[src/rtl/pixel_fb_writer_if.sv]
// Pixel/clear/RAM-write bundle between the screen drawers and pixel_fb_writer.
// The drawer side uses the master modport; the writer block uses the slave modport.
interface pixel_fb_writer_if;
  logic        plot_in;
  logic [7:0]  x_in;
  logic [6:0]  y_in;
  logic [2:0]  c_in;
  logic        ready_out;
  logic        clear_req;
  logic [2:0]  clear_colour;
  logic        clear_done;
  logic        busy;
  logic [14:0] mem_addr;
  logic [2:0]  mem_data;
  logic        mem_we;
  logic [7:0]  oob_count;

  modport slave (
    input  plot_in, x_in, y_in, c_in, clear_req, clear_colour,
    output ready_out, clear_done, busy, mem_addr, mem_data, mem_we, oob_count
  );

  modport master (
    output plot_in, x_in, y_in, c_in, clear_req, clear_colour,
    input  ready_out, clear_done, busy, mem_addr, mem_data, mem_we, oob_count
  );
endinterface

[src/rtl/pixel_fb_writer.sv]
// pixel_fb_writer: queues (x, y, colour) pixel writes in a small FIFO and turns
// them into registered frame-buffer RAM writes at y*WIDTH + x, one per cycle.
// A clear-screen sequencer fills the whole frame with one colour on request.
// Optional feature macro: FB_BOUNDS_CHECK_EN drops and counts out-of-range pixels.
module pixel_fb_writer #(
  parameter int WIDTH      = 160,
  parameter int HEIGHT     = 120,
  parameter int FIFO_DEPTH = 4
) (
  input  logic              clk,
  input  logic              resetn,
  pixel_fb_writer_if.slave  fb
);

  localparam int           AW        = $clog2(FIFO_DEPTH);
  localparam int           PIX_N     = WIDTH * HEIGHT;
  localparam logic [14:0]  LAST_ADDR = 15'(PIX_N - 1);
  localparam logic [AW:0]  DEPTH_C   = (AW + 1)'(FIFO_DEPTH);

  typedef enum logic {S_RUN = 1'b0, S_CLEAR = 1'b1} state_t;

  state_t      state_q, state_d;

  // FIFO entry layout: {y[6:0], x[7:0], colour[2:0]}
  logic [17:0] fifo_mem_q [FIFO_DEPTH];
  logic [AW-1:0] wr_ptr_q, wr_ptr_d;
  logic [AW-1:0] rd_ptr_q, rd_ptr_d;
  logic [AW:0]   count_q, count_d;

  logic        clear_pending_q, clear_pending_d;
  logic [2:0]  clear_colour_q, clear_colour_d;
  logic [14:0] clr_addr_q, clr_addr_d;
  logic        last_wr_q, last_wr_d;
  logic        clear_done_q, clear_done_d;

  logic        mem_we_q, mem_we_d;
  logic [14:0] mem_addr_q, mem_addr_d;
  logic [2:0]  mem_data_q, mem_data_d;

  logic        fifo_full, fifo_empty, ready;
  logic        accept, in_range, push, pop;
  logic [17:0] head;
  logic [6:0]  head_y;
  logic [7:0]  head_x;
  logic [2:0]  head_c;

  assign fifo_full  = (count_q == DEPTH_C);
  assign fifo_empty = (count_q == '0);
  // ready depends only on registered state, so the handshake uses pre-edge values
  assign ready      = !fifo_full && !clear_pending_q && (state_q == S_RUN);
  assign accept     = fb.plot_in && ready;
  assign push       = accept && in_range;
  assign pop        = (state_q == S_RUN) && !fifo_empty;

  assign head   = fifo_mem_q[rd_ptr_q];
  assign head_y = head[17:11];
  assign head_x = head[10:3];
  assign head_c = head[2:0];

`ifdef FB_BOUNDS_CHECK_EN
  logic [7:0] oob_q, oob_d;

  assign in_range = (32'(fb.x_in) < 32'(WIDTH)) && (32'(fb.y_in) < 32'(HEIGHT));

  // Saturating count of handshaken pixels that fell outside the frame
  always_comb begin
    oob_d = oob_q;
    if (accept && !in_range && (oob_q != 8'hFF)) oob_d = oob_q + 8'd1;
  end

  // Out-of-range counter register
  always_ff @(posedge clk) begin
    if (!resetn) oob_q <= 8'd0;
    else         oob_q <= oob_d;
  end

  assign fb.oob_count = oob_q;
`else
  assign in_range     = 1'b1;
  assign fb.oob_count = 8'd0;
`endif

  // FIFO pointer and occupancy update; simultaneous push and pop keep occupancy
  always_comb begin
    wr_ptr_d = wr_ptr_q + AW'(push);
    rd_ptr_d = rd_ptr_q + AW'(pop);
    count_d  = count_q;
    case ({push, pop})
      2'b10:   count_d = count_q + 1'b1;
      2'b01:   count_d = count_q - 1'b1;
      default: count_d = count_q;
    endcase
  end

  // Clear request capture; a request while one is pending or running is ignored
  always_comb begin
    clear_pending_d = clear_pending_q;
    clear_colour_d  = clear_colour_q;
    if (clear_pending_q) begin
      if (last_wr_q) clear_pending_d = 1'b0;
    end else if (fb.clear_req) begin
      clear_pending_d = 1'b1;
      clear_colour_d  = fb.clear_colour;
    end
    clear_done_d = last_wr_q;
  end

  // FSM next state and RAM write port: drain FIFO in RUN, sweep frame in CLEAR
  always_comb begin
    state_d    = state_q;
    clr_addr_d = clr_addr_q;
    mem_we_d   = 1'b0;
    mem_addr_d = mem_addr_q;
    mem_data_d = mem_data_q;
    last_wr_d  = 1'b0;
    case (state_q)
      S_RUN: begin
        if (pop) begin
          mem_we_d   = 1'b1;
          mem_addr_d = 15'(32'(head_y) * 32'(WIDTH) + 32'(head_x));
          mem_data_d = head_c;
        end else if (clear_pending_q && !mem_we_q) begin
          // FIFO drained and last pixel write retired: start the fill
          state_d    = S_CLEAR;
          clr_addr_d = 15'd0;
        end
      end
      S_CLEAR: begin
        mem_we_d   = 1'b1;
        mem_addr_d = clr_addr_q;
        mem_data_d = clear_colour_q;
        if (clr_addr_q == LAST_ADDR) begin
          state_d   = S_RUN;
          last_wr_d = 1'b1;
        end else begin
          clr_addr_d = clr_addr_q + 15'd1;
        end
      end
      default: state_d = S_RUN;
    endcase
  end

  // FIFO storage; contents are don't-care while empty so no reset is needed
  always_ff @(posedge clk) begin
    if (push) fifo_mem_q[wr_ptr_q] <= {fb.y_in, fb.x_in, fb.c_in};
  end

  // Control and output registers
  always_ff @(posedge clk) begin
    if (!resetn) begin
      state_q         <= S_RUN;
      wr_ptr_q        <= '0;
      rd_ptr_q        <= '0;
      count_q         <= '0;
      clear_pending_q <= 1'b0;
      clear_colour_q  <= 3'd0;
      clr_addr_q      <= 15'd0;
      last_wr_q       <= 1'b0;
      clear_done_q    <= 1'b0;
      mem_we_q        <= 1'b0;
      mem_addr_q      <= 15'd0;
      mem_data_q      <= 3'd0;
    end else begin
      state_q         <= state_d;
      wr_ptr_q        <= wr_ptr_d;
      rd_ptr_q        <= rd_ptr_d;
      count_q         <= count_d;
      clear_pending_q <= clear_pending_d;
      clear_colour_q  <= clear_colour_d;
      clr_addr_q      <= clr_addr_d;
      last_wr_q       <= last_wr_d;
      clear_done_q    <= clear_done_d;
      mem_we_q        <= mem_we_d;
      mem_addr_q      <= mem_addr_d;
      mem_data_q      <= mem_data_d;
    end
  end

  assign fb.ready_out  = ready;
  assign fb.busy       = !fifo_empty || clear_pending_q || (state_q == S_CLEAR);
  assign fb.clear_done = clear_done_q;
  assign fb.mem_we     = mem_we_q;
  assign fb.mem_addr   = mem_addr_q;
  assign fb.mem_data   = mem_data_q;

endmodule

[src/flat_wrapper.sv]
// flat-port wrapper written by rule: the top's interface ports become plain ports
module pixel_fb_writer_flat 
#(
  parameter int WIDTH      = 160,
  parameter int HEIGHT     = 120,
  parameter int FIFO_DEPTH = 4
)
  (clk, resetn, fb_plot_in, fb_x_in, fb_y_in, fb_c_in, fb_clear_req, fb_clear_colour, fb_ready_out, fb_clear_done, fb_busy, fb_mem_addr, fb_mem_data, fb_mem_we, fb_oob_count);
  pixel_fb_writer_if fb_i ();
  input  logic clk;
  input  logic resetn;
  input wire logic [$bits(fb_i.plot_in)-1:0] fb_plot_in;
  input wire logic [$bits(fb_i.x_in)-1:0] fb_x_in;
  input wire logic [$bits(fb_i.y_in)-1:0] fb_y_in;
  input wire logic [$bits(fb_i.c_in)-1:0] fb_c_in;
  input wire logic [$bits(fb_i.clear_req)-1:0] fb_clear_req;
  input wire logic [$bits(fb_i.clear_colour)-1:0] fb_clear_colour;
  output wire logic [$bits(fb_i.ready_out)-1:0] fb_ready_out;
  output wire logic [$bits(fb_i.clear_done)-1:0] fb_clear_done;
  output wire logic [$bits(fb_i.busy)-1:0] fb_busy;
  output wire logic [$bits(fb_i.mem_addr)-1:0] fb_mem_addr;
  output wire logic [$bits(fb_i.mem_data)-1:0] fb_mem_data;
  output wire logic [$bits(fb_i.mem_we)-1:0] fb_mem_we;
  output wire logic [$bits(fb_i.oob_count)-1:0] fb_oob_count;
  assign fb_i.plot_in = fb_plot_in;
  assign fb_i.x_in = fb_x_in;
  assign fb_i.y_in = fb_y_in;
  assign fb_i.c_in = fb_c_in;
  assign fb_i.clear_req = fb_clear_req;
  assign fb_i.clear_colour = fb_clear_colour;
  assign fb_ready_out = fb_i.ready_out;
  assign fb_clear_done = fb_i.clear_done;
  assign fb_busy = fb_i.busy;
  assign fb_mem_addr = fb_i.mem_addr;
  assign fb_mem_data = fb_i.mem_data;
  assign fb_mem_we = fb_i.mem_we;
  assign fb_oob_count = fb_i.oob_count;
  pixel_fb_writer #(.WIDTH(WIDTH), .HEIGHT(HEIGHT), .FIFO_DEPTH(FIFO_DEPTH)) u_core (.clk(clk), .resetn(resetn), .fb(fb_i));
endmodule
[config.mk]
export PLATFORM = ihp-sg13g2
export DESIGN_NAME = pixel_fb_writer_flat
export DESIGN_NICKNAME = d
export VERILOG_FILES = /design/src/rtl/pixel_fb_writer_if.sv /design/src/rtl/pixel_fb_writer.sv /design/src/flat_wrapper.sv
export SDC_FILE = /design/constraint.sdc
export NUM_CORES = 1
export LEC_CHECK = 0
export ABC_AREA = 1
export BUFFER_PORTS_ARGS = -buffer_cell sg13g2_buf_4
export CAP_MARGIN = 5
export CELL_PAD_IN_SITES_DETAIL_PLACEMENT = 2
export CELL_PAD_IN_SITES_GLOBAL_PLACEMENT = 2
export CORE_UTILIZATION = 27
export CTS_CLUSTER_DIAMETER = 60
export DETAILED_ROUTE_END_ITERATION = 8
export PLACE_DENSITY_LB_ADDON = 0.1
export SETUP_SLACK_MARGIN = 0.2
export SYNTH_ARGS = -nofsm -noshare
export SYNTH_HDL_FRONTEND = slang
export SYNTH_SLANG_ARGS = --single-unit
[constraint.sdc]
create_clock -name clk -period 2.35 [get_ports clk]
set_clock_uncertainty 0.15 [all_clocks]
set_input_delay 0.3525 -clock clk [delete_from_list [all_inputs] [get_ports clk]]
set_output_delay 0.3525 -clock clk [all_outputs]
set_load 0.005 [all_outputs]
# ---- Word-level counts from Yosys, hierarchy flattened
# Memories as Yosys holds them, arrays and structs flattened. A register that Yosys moved wholly into a read port is not among the register bits.
# Index checks and enable logic that the tools add are counted.
dict set report word_totals {
  latchBits 0
  rom_bits 0
  ff_bits 48
  elab_cells 68
  mem_count 1
  input_bits 25
  ram_bits 72
}
dict set report op_classes {
  bitwise_logic 2
  n_eq_ne 8
  order_cmp 0
  mul 1
  addsub 6
  n_div 0
  n_mux 22
  reduce_logical 16
  n_shift 0
}
# memory depth word_bits read_ports rd_clocked_by_memory_dff write_ports line_no
set mem_list {}
lappend mem_list {u_core.fifo_mem_q 4 18 1 1 1 pixel_fb_writer.sv:25} ;# logic [17:0] fifo_mem_q [FIFO_DEPTH];
# cell count
set op_table {}
lappend op_table {{$mux W15} 4}
lappend op_table {{$pmux W15 S2} 2}
lappend op_table {{$add A15 B1 Y15 const B} 1}
lappend op_table {{$add A15 B8 Y15} 1}
lappend op_table {{$eq A15 B15 Y1 const B} 1}
lappend op_table {{$pmux W3 S2} 2}
lappend op_table {{$mul A7 B3 Y10 const B} 1}
lappend op_table {{$mux W1} 10}
lappend op_table {{$ne A2 B2 Y1 const B} 3}
lappend op_table {{$logic_and A1 B1 Y1} 5}
lappend op_table {{$add A2 B1 Y2} 2}
lappend op_table {{$logic_not A1 Y1} 4}
lappend op_table {{$pmux W1 S2} 2}
lappend op_table {{$reduce_and A2 Y1} 2}
lappend op_table {{$add A3 B1 Y3 const B} 1}
lappend op_table {{$eq A3 B3 Y1 const B} 1}
lappend op_table {{$logic_not A3 Y1} 1}
lappend op_table {{$mux W3} 1}
lappend op_table {{$reduce_and A3 Y1} 1}
lappend op_table {{$sub A3 B1 Y3 const B} 1}
lappend op_table {{$eq A2 B1 Y1 const B} 1}
lappend op_table {{$eq A2 B2 Y1 const B} 1}
lappend op_table {{$logic_or A1 B1 Y1} 2}
lappend op_table {{$mux W2} 1}
lappend op_table {{other kinds (3)} 4}

# ---- Depth between registers and ports, before layout
# Gate-level depths: netlist of the first run.
dict set report depth {
  ltp_word 7
  ltp_mapped 20
}

# ---- Worst setup path after synthesis of the first run
# OpenSTA, ideal clock, no wires.
dict set report synth_path {
  path_type {reg2reg}
  from {register, netlist name u_core.rd_ptr_q[0]}
  to {register u_core.mem_addr_q[14] (netlist: u_core.fb.mem_addr[14])}
  arrival_time_ns 1.377
  stages_incl_launch_ff 18
  path_slack_ns 0.698
  n_path_buf 3
  path_cell_list {dfrbpq_1 buf_8 buf_16 buf_16 nand2_2 nand3_1 nand2_2 xor2_1 nor2_1 nor2_2 nand3_1 nand3_1 nand2_2 nor2_2 nand2_2 nand2_1 nand2_2 a21oi_2}
}
# item line_no
set synth_rtl {}
lappend synth_rtl {{to (signal assigned)} pixel_fb_writer.sv:174} ;# mem_addr_q <= mem_addr_d;
lappend synth_rtl {{to (decl)} pixel_fb_writer.sv:37} ;# logic [14:0] mem_addr_q, mem_addr_d;

==> impl_metrics.sql, run 1 <==
INSERT INTO impl_metrics (metric_group, metric, value, unit) VALUES
('status', 'run_status', 'finished, violations left', ''),
('status', 'failing_checks', 'max-fanout violations', ''),
('die', 'cell_rows', '54', ''),
('critical_path', 'worst-r2r-cell-count', '16', ''),
('timing', 'rsz0062_at_grt', 'yes', ''),
('die', 'tapcell.inserted', '0', ''),
('layout', 'final_cell_mix', 'sg13g2_nand2_1 (167), sg13g2_tiehi (120), sg13g2_dfrbpq_1 (119)', ''),
('placement', 'placement.setup.worst_slack', '0.247', 'ns'),
('layout', 'drive_gt1_share', '15.5', '%'),
('detailed_routing', 'antenna_violating_nets_post_route', '0', ''),
('layout', 'final_net_count', '1035', ''),
('cts', 'total_cts_buffers', '49', ''),
('critical_path', 'worstSetupEndpointType', 'register', ''),
('die', 'floorplan.core_area', '41900', 'um^2'),
('timing', 'fanout_violations', '1', ''),
('synth', 'syn-mean-instance-area', '14.8', 'um^2'),
('critical_path', 'crit_path_frequent_cell', 'sg13g2_nand2_2', ''),
('die', 'floorplan.initialDensity', '27.3', '%'),
('min_path', 'hp-class', 'input port to register', ''),
('synth', 'post-synth-top-area-cell', 'sg13g2_dfrbpq_1', ''),
('critical_path', 'worst_ep_arrival_time', '2.03', 'ns'),
('die', 'die-area', '58100', 'um^2'),
('grt', 'pin_count_of_the_biggest_net_entering_global_routing', '17', ''),
('detailed_routing', 'metal2Wirelength', '14.2', 'mm'),
('critical_path', 'top_fanout_value_on_the_critical_path', '8', ''),
('cts', 'clock-sinks', '120', ''),
('flow_run', 'cap_violations', '0', ''),
('power', 'p_per_area', '667', 'nW/um^2'),
('critical_path', 'worstPathRequired', '2.44', 'ns'),
('placement', 'place.detailed.hpwl', '20.2', 'mm'),
('synth', 'number_of_storage_elements_in_the_synthesis_netlist', '120', ''),
('timing', 'hold-worst-slack', '0.0454', 'ns'),
('detailed_routing', 'drt_iter0_drc', '181', ''),
('power', 'leakagePower', '1.76', 'uW'),
('detailed_routing', 'avgRoutedWirePerCell', '25.9', 'um'),
('layout', 'synthToLayoutAreaGrowth', '27.0', '%'),
('detailed_routing', 'route.metal4.wl', '129', 'um'),
('detailed_routing', 'drt_drc_violations_left', '0', ''),
('synth', 'synthTopCellsByArea', 'sg13g2_dfrbpq_1 (51%), sg13g2_nand2_1 (11%), sg13g2_o21ai_1 (6.9%)', ''),
('cts', 'cts.clk_slew.worst_paths', '0.03', 'ns'),
('critical_path', 'cell_with_the_biggest_individual_delay_on_the_critical_path', 'sg13g2_dfrbpq_2', ''),
('cts', 'cts_root_buffer', 'sg13g2_buf_8', ''),
('die', 'die_w', '241', 'um'),
('placement', 'place_congestion', '0.457', ''),
('timing', 'timing.final.crit_period', '1.94', 'ns'),
('critical_path', 'category_of_the_critical_setup_timing_path', 'register to register', ''),
('timing', 'worst_slew_margin_rel', '86.1', '%'),
('timing', 'timing.final.max_slew_violations', '0', ''),
('grt', 'grt_usage', '6.17', '%'),
('timing', 'finalHoldViolations', '0', ''),
('synth', 'synth.distinct_cells', '33', ''),
('grt', 'grt_first_pass_wirelength', '41.4', 'mm'),
('cts', 'htreeDepth', '5', ''),
('detailed_routing', 'vias', '5459', ''),
('critical_path', 'r2r_slack', '0.41', 'ns'),
('placement', 'numPortBuffers', '46', ''),
('detailed_routing', 'dr.pass1.iters', '4', ''),
('critical_path', 'worst_r2r_startpoint', 'u_core.rd_ptr_q[0]$_SDFF_PN0_', ''),
('synth', 'synth_largest_type_area_fraction', '51.3', '%'),
('die', 'die_h', '241', 'um'),
('timing', 'worst-slew-pin-transition', '0.348', 'ns'),
('cts', 'cts_tree', 'built', ''),
('detailed_routing', 'metal3WireLength', '12.0', 'mm'),
('synth', 'ys_seq_area_share', '51.3', '%'),
('timing', 'timing.setup.tns', '0', 'ns'),
('die', 'pin_count', '55', ''),
('timing', 'setup_viol_count_final', '0', ''),
('critical_path', 'timing.critical_path.slowest_cell_delay', '0.24', 'ns'),
('placement', 'place_inst', '952', ''),
('synth', 'yosysWarnings', '1', ''),
('layout', 'n_antenna_cell', '0', '');
==> layer usage <==
layer   GRT usage (%)  vias up  part of all wire [%]
Metal5              0        -                     0
Metal4              0        0                  0.49
Metal3           10.2       23                    46
Metal2           14.9     2477                    54
Metal1              -     2959                     -
==> cells in the mapped netlist <==
cell type        number
sg13g2_buf_1         37
sg13g2_buf_8          5
sg13g2_xor2_1         2
sg13g2_buf_4          2
sg13g2_nor3_2         2
sg13g2_dfrbpq_1     120
sg13g2_xnor2_1        4
sg13g2_nand2_2       24
sg13g2_nand4_1        4
sg13g2_nand2_1      168
sg13g2_nand2b_1       3
sg13g2_buf_2          1
sg13g2_nor2_1        73
sg13g2_nand3b_1       1
sg13g2_nand2b_2       1
sg13g2_tiehi          1
sg13g2_a22oi_1       16
sg13g2_a21oi_2        2
sg13g2_nand3_1       35
sg13g2_nor3_1        20
sg13g2_nor2_2         8
sg13g2_inv_8          1
sg13g2_buf_16         3
sg13g2_a21o_1         3
sg13g2_nor2b_1       15
sg13g2_and3_1         1
sg13g2_a221oi_1       1
sg13g2_a21oi_1       62
sg13g2_tielo          1
sg13g2_inv_2          7
sg13g2_o21ai_1       87
sg13g2_inv_1         64
sg13g2_nor4_1         2
==> through the flow <==
stage               util, %  cell area, um^2  power, uW
floorplan                 -            12400       6050
global placement       30.7            12900       6750
detailed placement     30.7            12900       6850
CTS                    34.4            14400       9770
global route           34.7            14600      10400
finish                 34.7            14600       9710
==> power by group <==
group / internal, uW / switching [uW]
Clock: 2030 / 827
Sequential: 3720 / 275
Combinational: 1080 / 1780
Total: 6820 / 2880
==> sequential cells by signal (all words and copies together) (netlist names) <==
| signal | flops |
|---|---|
| u_core.fifo_mem_q | 72 |
| u_core.fb.mem_data | 3 |
| u_core.count_q | 3 |
| u_core.rd_ptr_q | 2 |
| u_core.fb.mem_we | 1 |
| u_core.clear_colour_q | 3 |
| u_core.fb.clear_done | 1 |
| u_core.clear_done_d | 1 |
| u_core.clr_addr_q | 15 |
| u_core.wr_ptr_q | 2 |
| u_core.fb.mem_addr | 15 |
| u_core.clear_pending_q | 1 |
| u_core.state_q | 1 |
==> what timing repair did <==
| action | 4_1_cts | 5_1_grt |
|---|---|---|
| hold buffers | 1 | 2 |
| hold endpoints to repair | 3 | 2 |
| setup buffers | 0 | 4 |
| gates resized for setup | 0 | 16 |
| endpoints found under the setup margin | 0 | 22 |
==> critical path, delay by kind of cell (launching register included) <==
family	cells	cell delay [ns]
flops	1	0.24
buf+inv	2	0.26
simple gates	12	0.99
xor+xnor	1	0.12
compound gates	1	0.05
==> worst min path at each step <==
| stage | start | to | cells past startpoint |
|---|---|---|---|
| after global placement | u_core.clear_done_d$_SDFF_PN0_ | u_core.fb.clear_done$_SDFF_PN0_ | 2 |
| after CTS | fb_clear_colour[2] | u_core.clear_colour_q[2]$_SDFFE_PN0P_ | 3 |
| after global routing | fb_clear_colour[1] | u_core.clear_colour_q[1]$_SDFFE_PN0P_ | 3 |
| after floorplan | u_core.clear_done_d$_SDFF_PN0_ | u_core.fb.clear_done$_SDFF_PN0_ | 2 |
| after detailed placement | u_core.clear_done_d$_SDFF_PN0_ | u_core.fb.clear_done$_SDFF_PN0_ | 2 |
| final | fb_clear_colour[1] | u_core.clear_colour_q[1]$_SDFFE_PN0P_ | 3 |
==> cells by family (layout without fill, tap and decap cells) <==
group | Yosys count | after routing | share of synthesized area (%)
AOI/OAI and AO/OA | 171 | 171 | 14.0
xor gates and xnor gates | 6 | 6 | 0.760
buffers and inverters | 120 | 234 | 8.53
DFF | 120 | 120 | 51.3
other | 2 | 128 | 0.127
and+or+nand+nor | 357 | 357 | 25.3
==> cell type report <==
type | instances | area, um^2
Clock inverter | 8 | 43.5
Tie cell | 128 | 929
Fill cell | 2950 | 27400
Inverter | 72 | 421
Clock buffer | 49 | 1500
Sequential cell | 120 | 5880
Multi-Input combinational cell | 534 | 4610
Timing Repair Buffer | 105 | 1170
No activity file was read; power rests on OpenSTA's default activity.
==> run 2: changes to the inputs <==
==> constraint.sdc (replaced) <==
create_clock -name clk -period 1.58 [get_ports clk]
set_clock_uncertainty 0.15 [all_clocks]
set_input_delay 0.237 -clock clk [delete_from_list [all_inputs] [get_ports clk]]
set_output_delay 0.237 -clock clk [all_outputs]
set_load 0.005 [all_outputs]
==> run 2 against run 1 <==
Net effect:
- the flow finishes with violations (max-fanout violations, negative setup slack)
- sequential power grew 50%
- first-iteration DRC count rose by 52%
- global-route usage grew 0.58 points
- clock power grew 49%
- power grew 77%
- sequential share of layout area shrank 7.9 points
- routed wire length is 16% higher
- critical path depth grew 3
- maximum frequency grew 3.8%
- flip-flop and latch count is the same
- hold slack got worse by 0.021 ns
- via count increased by 12%
==> impl_metrics.sql, run 2 (synthesis gave the netlist of run 1 again) <==
INSERT INTO impl_metrics (metric_group, metric, value, unit) VALUES
('detailed_routing', 'drt_drc_violations_left', '0', ''),
('die', 'cell_rows', '54', ''),
('detailed_routing', 'vias', '6127', ''),
('cts', 'clock_path_buffers', '3', ''),
('grt', 'grt_antenna_before_repair', '0', ''),
('die', 'die_h', '241', 'um'),
('power', 'clockPowerShare', '24.8', '%'),
('die', 'floorplan.core_area', '41900', 'um^2'),
('power', 'internal_power', '11900', 'uW'),
('power', 'power.net_switching', '5340', 'uW'),
('die', 'pin_count', '55', ''),
('detailed_routing', 'dr.pass1.iters', '4', ''),
('critical_path', 'worstPathCellList', 'buf_8 > inv_8 > buf_16 > nand2_2 > nor2b_1 > nor2_2 > nand2_2 > nand2_2 > nand3_1 > nand2_2 > nand3_1 > buf_1 > nand3_1 > nand2_2 > nor2_2 > nand2_2 > nand2_2 > nand2_2 > a21oi_2', ''),
('timing', 'worst_slew_margin_rel', '88.2', '%'),
('timing', 'timing.final.ws_setup', '-0.290', 'ns'),
('layout', 'largest_register_ffs', '72', ''),
('flow_run', 'cap_violations', '0', ''),
('cts', 'cts_root_buffer', 'sg13g2_buf_8', ''),
('placement', 'numPortBuffers', '46', ''),
('timing', 'final_period_util', '118', '%'),
('grt', 'grt_usage', '6.74', '%'),
('grt', 'via_count_of_the_first_global_routing_pass', '6768', ''),
('timing', 'maxClockFrequency', '535', 'MHz'),
('timing', 'fanout_violations', '1', ''),
('critical_path', 'worstSetupEndpointType', 'register', ''),
('layout', 'drive_gt1_share', '34.3', '%'),
('status', 'failing_checks', 'max-fanout violations, negative setup slack', ''),
('critical_path', 'crit_path_frequent_cell', 'sg13g2_nand2_2', ''),
('timing', 'timing.final.max_slew_violations', '0', ''),
('layout', 'n_antenna_cell', '0', ''),
('timing', 'finalHoldViolations', '0', ''),
('grt', 'pin_count_of_the_biggest_net_entering_global_routing', '17', ''),
('timing', 'timing.final.crit_period', '1.87', 'ns'),
('placement', 'place_congestion', '0.458', ''),
('min_path', 'hp-class', 'input port to register', ''),
('critical_path', 'top_fanout_value_on_the_critical_path', '8', ''),
('layout', 'seq_cell_area', '5900', 'um^2'),
('power', 'seqPwrFrac', '34.8', '%'),
('placement', 'place_inst', '1040', ''),
('placement', 'place.detailed.hpwl', '21.6', 'mm'),
('die', 'die_w', '241', 'um'),
('layout', 'largest-register', 'u_core.fifo_mem_q', ''),
('cts', 'total_cts_buffers', '49', ''),
('critical_path', 'timing.critical_path.max_delay_family', 'simple AND/OR/NAND/NOR gates', ''),
('cts', 'cts_tree', 'built', ''),
('placement', 'placement.setup.worst_slack', '-0.323', 'ns'),
('power', 'sw_share', '31.0', '%'),
('grt', 'globalRoute.totalOverflow', '0', ''),
('die', 'floorplan.initialDensity', '27.3', '%'),
('layout', 'multi_input_comb_area', '5270', 'um^2'),
('power', 'leakagePower', '1.61', 'uW'),
('detailed_routing', 'route.final.wire_length', '30.5', 'mm'),
('timing', 'hold-worst-slack', '0.0241', 'ns'),
('detailed_routing', 'antenna_violating_nets_post_route', '0', ''),
('timing', 'worst-slew-pin-transition', '0.297', 'ns'),
('layout', 'finalNonFillerCells', '1197', ''),
('die', 'die-area', '58100', 'um^2'),
('critical_path', 'cp-start-kind', 'register', ''),
('power', 'irDropWorstVdd', '23.2', 'mV'),
('layout', 'final_net_count', '1215', ''),
('timing', 'setup_viol_count_final', '23', ''),
('detailed_routing', 'avgRoutedWirePerCell', '25.5', 'um'),
('detailed_routing', 'drt_iter0_drc', '276', ''),
('layout', 'layout.cells.most_common', 'sg13g2_buf_1', ''),
('detailed_routing', 'post_drt_via_cell_ratio', '5.12', ''),
('critical_path', 'critical_path_buf_inv_count', '4', ''),
('layout', 'fillerInstances', '2770', ''),
('critical_path', 'category_of_the_critical_setup_timing_path', 'register to register', ''),
('cts', 'cts.clk_slew.worst_paths', '0.03', 'ns'),
('critical_path', 'worst_ep_arrival_time', '1.96', 'ns'),
('power', 'comb_power_share', '40.4', '%'),
('critical_path', 'cell_with_the_biggest_individual_delay_on_the_critical_path', 'sg13g2_dfrbpq_2', ''),
('cts', 'worstSkewPairLatency', '0.38', 'ns'),
('grt', 'grt_first_pass_wirelength', '45.6', 'mm'),
('cts', 'htreeDepth', '5', ''),
('cts', 'clock-sinks', '120', ''),
('layout', 'final_cell_mix', 'sg13g2_buf_1 (130), sg13g2_tiehi (120), sg13g2_dfrbpq_1 (110)', ''),
('layout', 'synthToLayoutAreaGrowth', '58.5', '%'),
('critical_path', 'timing.critical_path.slowest_cell_delay', '0.19', 'ns'),
('timing', 'rsz0062_at_grt', 'yes', ''),
('die', 'tapcell.inserted', '0', ''),
('power', 'p_per_area', '947', 'nW/um^2'),
('critical_path', 'worstPathRequired', '1.67', 'ns'),
('status', 'run_status', 'finished, violations left', '');
## run 2: worst paths after layout
path,startpoint,to,slack [ns],depth (start not counted)
worst max-delay path,u_core.rd_ptr_q[0]$_SDFF_PN0_,u_core.fb.mem_addr[14]$_SDFFE_PN0P_,-0.29,19
worst min-delay path,resetn,u_core.clr_addr_q[14]$_SDFFE_PN0P_,0.02,3
worst max register to register,u_core.rd_ptr_q[0]$_SDFF_PN0_,u_core.fb.mem_addr[14]$_SDFFE_PN0P_,-0.29,19
worst min register to register,u_core.clear_done_d$_SDFF_PN0_,u_core.fb.clear_done$_SDFF_PN0_,0.12,2
## run 2: stage by stage
step	power, uW	setup TNS (ns)	utilization (%)	instance area, um^2
after floorplan	9070	-0.0934	-	12400
after global placement	10800	-1.09	32.8	13800
after detailed placement	11000	-2.43	32.8	13800
after CTS	16100	-2.25	39.5	16600
after global routing	18300	-6.70	43.3	18200
final	17200	-2.75	43.3	18200
## run 2: worst min-delay path: cells and delay by family
family	cells	cell delay, ns
buffers and inverters	2	0.20
AOI/OAI and AO/OA	1	0.06
## run 2: final cells by class
class / count / area share [%]
timing repair buffer: 285 / 22.4
inverter: 72 / 2.51
clock buffer: 50 / 8.32
tie: 128 / 5.11
clock inverter: 8 / 0.240
sequential: 120 / 32.5
multi-input combinational: 534 / 29.0
## run 2: timing repair
item                                    CTS  global route
hold buffers                             23             1
gates resized for setup                 122           189
pin swaps                                50            66
cloned                                    0             0
endpoints found under the hold margin    75             2
endpoints found under the setup margin  112           102
setup buffers                            38            37
## run 2: power by group through the flow
stage                     Combinational (uW)  Clock, uW  Sequential (uW)
after floorplan                         3270          0             5800
after global placement                  4850          0             5960
after detailed placement                5050          0             5980
after CTS                               5780       4310             5970
after global routing                    7710       4510             6080
final                                   6950       4260             5990
## run 2: per-layer routing
metal   up-vias  GRT usage (%)  share of wire (%)  routed length, um
Metal4        0              0                1.0                315
Metal5        -              0                  0                  0
Metal1     3329              -                  -                  -
Metal2     2753           17.1                 57              17500
Metal3       45           10.5                 42              12700
